[src/rtl/fp_round_sched_if.sv]
// fp_round_sched_if: request/response bundle for the shared FP rounding scheduler.
//   req_valid/req_ready : per-requester handshake, one bit per requester
//   req_mant/req_exp    : packed operands, slice i = [27*i +: 27] and [8*i +: 8]
//   rsp_valid/rsp_ready : result handshake towards the pack stage
//   rsp_id/rsp_mant/rsp_exp/rsp_ovf : owner index and rounded result
// master = requesters plus consumer, slave = scheduler.
interface fp_round_sched_if #(
   parameter int unsigned N_REQ = 4,
   parameter int unsigned ID_W  = 2
);
   logic [N_REQ-1:0]    req_valid;
   logic [N_REQ-1:0]    req_ready;
   logic [27*N_REQ-1:0] req_mant;
   logic [8*N_REQ-1:0]  req_exp;
   logic                rsp_valid;
   logic                rsp_ready;
   logic [ID_W-1:0]     rsp_id;
   logic [22:0]         rsp_mant;
   logic [7:0]          rsp_exp;
   logic                rsp_ovf;

   modport master (
      output req_valid, req_mant, req_exp, rsp_ready,
      input  req_ready, rsp_valid, rsp_id, rsp_mant, rsp_exp, rsp_ovf
   );

   modport slave (
      input  req_valid, req_mant, req_exp, rsp_ready,
      output req_ready, rsp_valid, rsp_id, rsp_mant, rsp_exp, rsp_ovf
   );
endinterface

[src/rtl/fp_round_sched.sv]
// fp_round_sched: round-robin scheduler sharing one round-to-nearest-even stage between
// N_REQ normalised FP operand sources.
//   clk   : rising-edge clock
//   rst_n : synchronous active-low reset
//   bus   : fp_round_sched_if.slave (request arbitration in, rounded result out)
//   busy  : high whenever the scheduler is not idle
// Optional build macro FP_ROUND_SCHED_STATS_EN adds saturating 32-bit counters
//   stat_ops (completed results) and stat_ovf (completed results with rsp_ovf set).
// Flow: IDLE grants a request, ROUND evaluates rounding from the operand registers,
// HOLD presents the result and may grant the next request in the same cycle.
module fp_round_sched #(
   parameter int unsigned N_REQ = 4,
   parameter int unsigned ID_W  = 2
) (
   input  logic            clk,
   input  logic            rst_n,
   fp_round_sched_if.slave bus,
`ifdef FP_ROUND_SCHED_STATS_EN
   output logic [31:0]     stat_ops,
   output logic [31:0]     stat_ovf,
`endif
   output logic            busy
);
   localparam int unsigned SumW = ID_W + 1;

   typedef enum logic [1:0] {StIdle, StRound, StHold} state_e;

   state_e           state_q, state_d;
   logic [ID_W-1:0]  rr_ptr_q, rr_ptr_d;
   logic [26:0]      op_mant_q, op_mant_d;
   logic [7:0]       op_exp_q, op_exp_d;
   logic [ID_W-1:0]  op_id_q, op_id_d;
   logic             rsp_valid_q, rsp_valid_d;
   logic [ID_W-1:0]  rsp_id_q, rsp_id_d;
   logic [22:0]      rsp_mant_q, rsp_mant_d;
   logic [7:0]       rsp_exp_q, rsp_exp_d;
   logic             rsp_ovf_q, rsp_ovf_d;
   logic             busy_q, busy_d;
   logic [N_REQ-1:0] req_ready_c;
   logic             grant;

   // Arbitration
   logic [ID_W-1:0]  next_ptr, arb_base, arb_idx, cand;
   logic [SumW-1:0]  cand_sum;
   logic             arb_found;
   logic [26:0]      arb_mant;
   logic [7:0]       arb_exp;

   assign next_ptr = (rsp_id_q == ID_W'(N_REQ - 1)) ? '0 : rsp_id_q + ID_W'(1);
   // In HOLD the search must already start after the owner of the result leaving this cycle.
   assign arb_base = (state_q == StHold) ? next_ptr : rr_ptr_q;

   always_comb begin
      arb_found = 1'b0;
      arb_idx   = '0;
      cand      = '0;
      cand_sum  = '0;
      arb_mant  = '0;
      arb_exp   = '0;
      for (int unsigned k = 0; k < N_REQ; k++) begin
         // Explicit wrap so non-power-of-two N_REQ never yields an out-of-range index.
         cand_sum = {1'b0, arb_base} + SumW'(k);
         cand     = (cand_sum >= SumW'(N_REQ)) ? ID_W'(cand_sum - SumW'(N_REQ)) : ID_W'(cand_sum);
         if (!arb_found && bus.req_valid[cand]) begin
            arb_found = 1'b1;
            arb_idx   = cand;
         end
      end
      for (int unsigned i = 0; i < N_REQ; i++) begin
         if (arb_idx == ID_W'(i)) begin
            arb_mant = bus.req_mant[27*i +: 27];
            arb_exp  = bus.req_exp[8*i +: 8];
         end
      end
   end

   // Rounding: 1.F with guard/round/sticky in [2:0], round half to even.
   logic        round_up;
   logic [24:0] round_sum;
   logic        round_carry;
   logic [22:0] rounded_mant;
   logic [7:0]  rounded_exp;
   logic        round_causes_overflow;

   assign round_up    = op_mant_q[2] & (op_mant_q[3] | op_mant_q[1] | op_mant_q[0]);
   assign round_sum   = {1'b0, op_mant_q[26:3]} + {24'd0, round_up};
   assign round_carry = round_sum[24];
   // A carry means 1.11..1 rounded to 10.00..0: renormalise by one and bump the exponent.
   assign rounded_mant          = round_carry ? round_sum[23:1] : round_sum[22:0];
   assign rounded_exp           = op_exp_q + {7'd0, round_carry};
   assign round_causes_overflow = round_carry & (rounded_exp == 8'hFF);

   always_comb begin
      state_d     = state_q;
      rr_ptr_d    = rr_ptr_q;
      op_mant_d   = op_mant_q;
      op_exp_d    = op_exp_q;
      op_id_d     = op_id_q;
      rsp_id_d    = rsp_id_q;
      rsp_mant_d  = rsp_mant_q;
      rsp_exp_d   = rsp_exp_q;
      rsp_ovf_d   = rsp_ovf_q;
      req_ready_c = '0;
      grant       = 1'b0;
      unique case (state_q)
         StIdle: grant = arb_found;
         StRound: begin
            rsp_mant_d = rounded_mant;
            rsp_exp_d  = rounded_exp;
            rsp_ovf_d  = round_causes_overflow;
            rsp_id_d   = op_id_q;
            state_d    = StHold;
         end
         StHold: begin
            if (bus.rsp_ready) begin
               rr_ptr_d = next_ptr;
               grant    = arb_found;
               state_d  = StIdle;
            end
         end
         default: state_d = StIdle;
      endcase
      if (grant) begin
         req_ready_c[arb_idx] = 1'b1;
         op_mant_d            = arb_mant;
         op_exp_d             = arb_exp;
         op_id_d              = arb_idx;
         state_d              = StRound;
      end
      rsp_valid_d = (state_d == StHold);
      busy_d      = (state_d != StIdle);
      // No handshake may complete on a reset edge.
      if (!rst_n) begin
         req_ready_c = '0;
      end
   end

   always_ff @(posedge clk) begin
      if (!rst_n) begin
         state_q     <= StIdle;
         rr_ptr_q    <= '0;
         op_mant_q   <= '0;
         op_exp_q    <= '0;
         op_id_q     <= '0;
         rsp_valid_q <= 1'b0;
         rsp_id_q    <= '0;
         rsp_mant_q  <= '0;
         rsp_exp_q   <= '0;
         rsp_ovf_q   <= 1'b0;
         busy_q      <= 1'b0;
      end else begin
         state_q     <= state_d;
         rr_ptr_q    <= rr_ptr_d;
         op_mant_q   <= op_mant_d;
         op_exp_q    <= op_exp_d;
         op_id_q     <= op_id_d;
         rsp_valid_q <= rsp_valid_d;
         rsp_id_q    <= rsp_id_d;
         rsp_mant_q  <= rsp_mant_d;
         rsp_exp_q   <= rsp_exp_d;
         rsp_ovf_q   <= rsp_ovf_d;
         busy_q      <= busy_d;
      end
   end

   assign bus.req_ready = req_ready_c;
   assign bus.rsp_valid = rsp_valid_q;
   assign bus.rsp_id    = rsp_id_q;
   assign bus.rsp_mant  = rsp_mant_q;
   assign bus.rsp_exp   = rsp_exp_q;
   assign bus.rsp_ovf   = rsp_ovf_q;
   assign busy          = busy_q;

`ifdef FP_ROUND_SCHED_STATS_EN
   logic        rsp_fire;
   logic [31:0] stat_ops_q, stat_ops_d;
   logic [31:0] stat_ovf_q, stat_ovf_d;

   assign rsp_fire = rsp_valid_q & bus.rsp_ready;

   always_comb begin
      stat_ops_d = stat_ops_q;
      stat_ovf_d = stat_ovf_q;
      if (rsp_fire && (stat_ops_q != 32'hFFFF_FFFF)) begin
         stat_ops_d = stat_ops_q + 32'd1;
      end
      if (rsp_fire && rsp_ovf_q && (stat_ovf_q != 32'hFFFF_FFFF)) begin
         stat_ovf_d = stat_ovf_q + 32'd1;
      end
   end

   always_ff @(posedge clk) begin
      if (!rst_n) begin
         stat_ops_q <= '0;
         stat_ovf_q <= '0;
      end else begin
         stat_ops_q <= stat_ops_d;
         stat_ovf_q <= stat_ovf_d;
      end
   end

   assign stat_ops = stat_ops_q;
   assign stat_ovf = stat_ovf_q;
`else
   // Statistics compiled out; scheduling and rounding are unaffected.
`endif
endmodule

[src/flat_wrapper.sv]
// flat-port wrapper written by rule: the top's interface ports become plain ports
module fp_round_sched_flat 
#(
   parameter int unsigned N_REQ = 4,
   parameter int unsigned ID_W  = 2
)
  (clk, rst_n, busy, bus_req_valid, bus_req_mant, bus_req_exp, bus_rsp_ready, bus_req_ready, bus_rsp_valid, bus_rsp_id, bus_rsp_mant, bus_rsp_exp, bus_rsp_ovf);
  fp_round_sched_if #(.N_REQ(N_REQ), .ID_W(ID_W)) bus_i ();
  input  logic clk;
  input  logic rst_n;
  output logic busy;
  input wire logic [$bits(bus_i.req_valid)-1:0] bus_req_valid;
  input wire logic [$bits(bus_i.req_mant)-1:0] bus_req_mant;
  input wire logic [$bits(bus_i.req_exp)-1:0] bus_req_exp;
  input wire logic [$bits(bus_i.rsp_ready)-1:0] bus_rsp_ready;
  output wire logic [$bits(bus_i.req_ready)-1:0] bus_req_ready;
  output wire logic [$bits(bus_i.rsp_valid)-1:0] bus_rsp_valid;
  output wire logic [$bits(bus_i.rsp_id)-1:0] bus_rsp_id;
  output wire logic [$bits(bus_i.rsp_mant)-1:0] bus_rsp_mant;
  output wire logic [$bits(bus_i.rsp_exp)-1:0] bus_rsp_exp;
  output wire logic [$bits(bus_i.rsp_ovf)-1:0] bus_rsp_ovf;
  assign bus_i.req_valid = bus_req_valid;
  assign bus_i.req_mant = bus_req_mant;
  assign bus_i.req_exp = bus_req_exp;
  assign bus_i.rsp_ready = bus_rsp_ready;
  assign bus_req_ready = bus_i.req_ready;
  assign bus_rsp_valid = bus_i.rsp_valid;
  assign bus_rsp_id = bus_i.rsp_id;
  assign bus_rsp_mant = bus_i.rsp_mant;
  assign bus_rsp_exp = bus_i.rsp_exp;
  assign bus_rsp_ovf = bus_i.rsp_ovf;
  fp_round_sched #(.N_REQ(N_REQ), .ID_W(ID_W)) u_core (.clk(clk), .rst_n(rst_n), .bus(bus_i), .busy(busy));
endmodule
[config.mk]
export PLATFORM = ihp-sg13g2
export DESIGN_NAME = fp_round_sched_flat
export DESIGN_NICKNAME = d
export VERILOG_FILES = /design/src/rtl/fp_round_sched_if.sv /design/src/rtl/fp_round_sched.sv /design/src/flat_wrapper.sv
export SDC_FILE = /design/constraint.sdc
export NUM_CORES = 1
export LEC_CHECK = 0
export BUFFER_PORTS_ARGS = -buffer_cell sg13g2_buf_4
export CORE_MARGIN = 25
export CORE_UTILIZATION = 49
export CTS_BUF_LIST = sg13g2_buf_8 sg13g2_buf_16
export DETAILED_ROUTE_END_ITERATION = 8
export PLACE_DENSITY = 0.75
export SLEW_MARGIN = 0
export SYNTH_ARGS = -nofsm -noshare
export SYNTH_HDL_FRONTEND = slang
export SYNTH_SLANG_ARGS = --single-unit
[constraint.sdc]
create_clock -name clk -period 1.5 [get_ports clk]
set_input_delay 0.225 -clock clk [delete_from_list [all_inputs] [get_ports clk]]
set_output_delay 0.225 -clock clk [all_outputs]
set_load 0.02 [all_outputs]
## Word level (Yosys, flattened, before mapping)

Cells that the tools add are included.

| word-level totals | value |
|---|---|
| bits in registers | 77 |
| input port bits | 147 |
| output and inout bits | 40 |
| logic and storage cells | 94 |

| cells by class | value |
|---|---|
| add/sub/neg operators | 10 |
| $lt $le $gt $ge | 10 |
| equality and inequality tests | 8 |
| mux-type cells | 40 |
| bitwise gates (word level) | 4 |
| reduce and logical (&&, ||, !) cells | 11 |

Operator list:

| cell | number |
|---|---|
| 2-to-1 mux 27 bit | 4 |
| 2-to-1 mux 8 bit | 4 |
| adder 24 x 1 -> 25 bit | 1 |
| 2-to-1 mux 2 bit | 12 |
| 2-to-1 mux 23 bit | 1 |
| < comparator 2 x 3 -> 1 bit, second input constant | 5 |
| equality test 2 bit, second input constant | 5 |
| 2-to-1 mux 1 bit | 10 |
| >= comparator 3 bit, second input constant | 3 |
| adder 8 x 1 -> 8 bit | 1 |
| binary-select mux 1 bit (select 2 bit) | 4 |
| equality test 8 bit, second input constant | 1 |
| 2-to-1 mux 4 bit | 2 |
| subtractor 2 x 1 -> 2 bit, second input constant | 4 |
| adder 2 x 2 -> 3 bit, second input constant | 2 |
| one-hot mux 2 bit (3 select lines) | 1 |
| equality test 2 x 1 -> 1 bit, second input constant | 2 |
| logical AND 1 bit | 4 |
| logical NOT 2 bit | 2 |
| adder 2 x 1 -> 3 bit, second input constant | 1 |
| >= comparator 2 x 3 -> 1 bit, second input constant | 1 |
| logical NOT 1 bit | 3 |
| adder 2 x 1 -> 2 bit, second input constant | 1 |
| bitwise AND 1 bit | 2 |
| 6 further kinds | 7 |

## Logic depth before layout (Yosys ltp)

| depth | value |
|---|---|
| word-level depth | 23 |
| depth in mapped cells | 10 |
| gate-level depth less buffers | 7 |

## Least setup slack after synthesis

No wires, ideal clock.

| timing | value |
|---|---|
| kind | reg2out |
| start | reg u_core.bus.rsp_valid (netlist name) |
| end | out bus_req_ready[1] |
| arrival time | 1,409 ps |
| data required time | 1,275 ps |
| slack | -134 ps |
| stages on the path, launching flop included | 9 |
| cell sequence | dfrbpq_1 > nor2b_1 > mux2_1 > a221oi_1 > buf_2 > buf_4 > buf_2 > nand2_1 > nor2_1 |

RTL lines:

| what | line | text |
|---|---|---|
| end, declared | flat_wrapper.sv:16 | `output wire logic [$bits(bus_i.req_ready)-1:0] bus_req_ready;` |

==> impl_metrics.yaml <==
sta:
  relSlewSlack_pct: 88.1
  fmax_ghz: 0.571
  timing.hold.ws_ns: 0.200
  period_share_pct: 117
  clock_skew_ns: 0.00888
  drv_slew: 0
  worst_pin_slew_ns: 0.299
  drv_fanout: 1
  final.setup.worst_slack_ns: -0.252
  min_period_ns: 1.75
  rsz0062_at_grt: "true"
  hold_violations: 0
  finalSetupViolCount: 40
floorplanning:
  initial_core_util_pct: 50.4
  coreArea_um2: 19900
  tapCellCount: 0
  fp.dieH_um: 193
  io_pins: 187
  die_area_um2: 37300
  num_rows: 37
  die_w_um: 193
logic_synthesis:
  synth_top_area_share_pct: 37.0
  synth.area.top_cells: "dfrbpq_1 (37%), nand3_1 (7.7%), a21o_1 (5.9%)"
  syn_inst: 716
  syn_avg_cell_area_um2: 14.0
  ys_seq_area_share_pct: 37.0
  netlist_area_um2: 10000
  yosys_warnings: 1
  yosysUniqueCellTypes: 35
  yosys_register_bits: 76
  yosysTopAreaCell: "dfrbpq_1"
  ys.flop_type: "dfrbpq_1"
global_routing:
  antenna_found_initial: 0
  grt_max_degree: 17
  grt-ovfl-total: 0
  grt_pass1_wl_um: 46500
  grt_pass1_vias: 6612
  track_usage_pct: 11.1
finish:
  area_delta_synth_final_pct: 61.4
  drive_gt1_share_pct: 28.8
  n_fill_cell: 752
  final_area_um2: 16200
  nets: 1240
  antennaDiodeCount: 0
clock_tree:
  cts_sinks: 76
  cts_hold_buffers: 0
  cts-buffers-inserted: 17
  clockBufferDepth: 2
  cts_tree: "built"
  root_buffer: "buf_8"
  htree_num_levels: 4
  clk_pin_slew_ns: 0.03
  clk_latency_ns: 0.29
pwr:
  leakage_uw: 0.406
  p_total_uw: 7200
  power_density_nw_per_um2: 444
  peakVddDrop_uv: 15800
worst_hold_path:
  min-delay-start: "bus_req_mant[69]"
  min_path_type: "primary input to register"
drt:
  top_layer_used: "Metal5"
  wl_metal2_um: 16500
  vias: 6664
  drt_first_iter_violations: 583
  drcViolationCount: 0
  final_antenna_net_count: 0
  dr_wl_metal4_um: 1750
  drtPass1Iterations: 4
  viasPerCell: 6.03
  routedWlPerCell_um: 29.2
  wl_metal3_um: 14100
  finalWirelength_um: 32300
critical_path:
  slowest_delay_ns: 0.30
  cpMostUsedCell: "nor2b_2"
  crit-reg2reg-launch: "u_core.bus.rsp_valid"
  critPathLaunch: "u_core.bus.rsp_valid"
  cp_max_fo: 4
  end_kind: "output port"
  crit_chain: "nor2b_2 -> mux2_1 -> or4_1 -> nand3_1 -> nand2_2 -> nor2b_2 -> buf_8"
  cp_slowest_cell: "or4_1"
  cp.arrival_ns: 1.53
  worst-endpoint-required_ns: 1.27
  path_buf_inv: 1
  critical_path_class: "register to output port"
  cp-start-kind: "register"
  cp_top_family: "simple AND/OR/NAND/NOR gates"
place:
  hpwl_um: 25600
  placed_cell_area_um2: 13900
  gp_congestion: 0.619
  io_buffers: 186
  pre_cts_ws_ns: -0.111
run_status:
  outcome: "finished, violations left"
  violations: "max-fanout violations, negative setup slack"
job:
  cap_viol_max_count: 0
placed cells by master (no fill, tap or decap), types with 3 or more instances in the layout:
| master | count |
|---|---|
| nor2b_1 | 7 |
| inv_1 | 73 |
| buf_8 | 43 |
| o21ai_1 | 40 |
| a21oi_1 | 50 |
| xor2_1 | 18 |
| nand3_1 | 85 |
| mux2_1 | 4 |
| nand2b_1 | 5 |
| nand4_1 | 30 |
| a21o_1 | 47 |
| dfrbpq_1 | 74 |
| a221oi_1 | 15 |
| nor2_1 | 36 |
| nand2_2 | 3 |
| nor4_1 | 3 |
| a21oi_2 | 15 |
| and3_1 | 37 |
| xnor2_1 | 10 |
| tiehi | 76 |
| buf_2 | 19 |
| buf_1 | 90 |
| nand3b_1 | 25 |
| buf_16 | 33 |
| or3_1 | 14 |
| and2_1 | 4 |
| nand2_1 | 18 |
| nor3_1 | 20 |
| buf_4 | 190 |
metrics by stage:
stage | instances | TNS (ns) | util, %
after CTS | 1086 | -3.91 | 76.3
final | 1106 | -5.13 | 81.3
after global routing | 1106 | -7.22 | 81.3
after floorplan | 791 | 0 | -
after global placement | 1044 | -0.344 | 69.9
after detailed placement | 1044 | -1.64 | 69.9
final cells by class:
type | instances | area (µm²) | area share (%)
clock buffer | 17 | 749 | 4.62
clock inverter | 15 | 81.6 | 0.503
inverter | 59 | 323 | 1.99
multi-input combinational | 505 | 5440 | 33.5
sequential | 76 | 3730 | 23.0
tie | 76 | 552 | 3.40
timing repair buffer | 358 | 5350 | 33.0
cells in the mapped netlist, types with 5 or more instances:
cell / number
xnor2_1: 10
nand2b_1: 5
o21ai_1: 40
a21o_1: 47
nor2_1: 38
nand3b_1: 25
inv_1: 58
nor3_1: 21
xor2_1: 18
or3_1: 14
nand4_1: 30
nand2_1: 21
dfrbpq_1: 76
and3_1: 37
and2_1: 6
buf_1: 41
nand3_1: 85
a221oi_1: 15
nor2b_1: 9
buf_2: 26
a21oi_1: 65
state kept, by name, summed over array words and instances (netlist names), 2 cells and up:
register and flops:
u_core.op_mant_q 27, u_core.bus.rsp_mant 23, u_core.bus.rsp_exp 8, u_core.op_exp_q 8, u_core.bus.rsp_id 2, u_core.op_id_q 2
u_core.rr_ptr_q 2
repair_timing:
| action | in CTS | in global routing |
|---|---|---|
| cloned | 0 | 0 |
| setup buffers | 10 | 23 |
| endpoints found under the setup margin | 37 | 45 |
| pin swaps | 46 | 74 |
| gates resized for setup | 61 | 79 |
worst register-to-register path, stage by stage, from the launching register on:
cell	delay, ns
dfrbpq_2	0.20
nor2b_2	0.14
mux2_1	0.22
a221oi_1	0.16
buf_4	0.14
buf_8	0.07
buf_16	0.08
buf_16	0.09
buf_16	0.07
buf_16	0.07
a21oi_2	0.05
o21ai_1	0.12
nand3_1	0.14
cells by family after synthesis:
family,synth area share [%]
mux,0.722
xor+xnor,4.04
flops,37.0
other cells,0.0722
simple gates,30.3
buf+inv,10.0
compound gates,17.8
per-layer routing:
| layer | up-vias | GRT usage (%) |
|---|---|---|
| Metal4 | 2 | 0.592 |
| Metal5 | - | 0 |
| Metal3 | 298 | 17.2 |
| Metal2 | 3086 | 27.9 |
| Metal1 | 3278 | - |
where the power goes:
group | internal (µW) | switching (µW)
Clock | 1620 | 765
Combinational | 915 | 759
Sequential | 3030 | 106
Total | 5570 | 1630
worst paths after layout:
path	to	slack, ns	cells after the start
min reg2reg	u_core.op_id_q[0]	0.30	2
max	bus_req_ready[2]	-0.25	7
max reg2reg	u_core.op_mant_q[5]	-0.19	12
min	u_core.op_mant_q[15]	0.20	4
(Power assumes the default switching activity.)
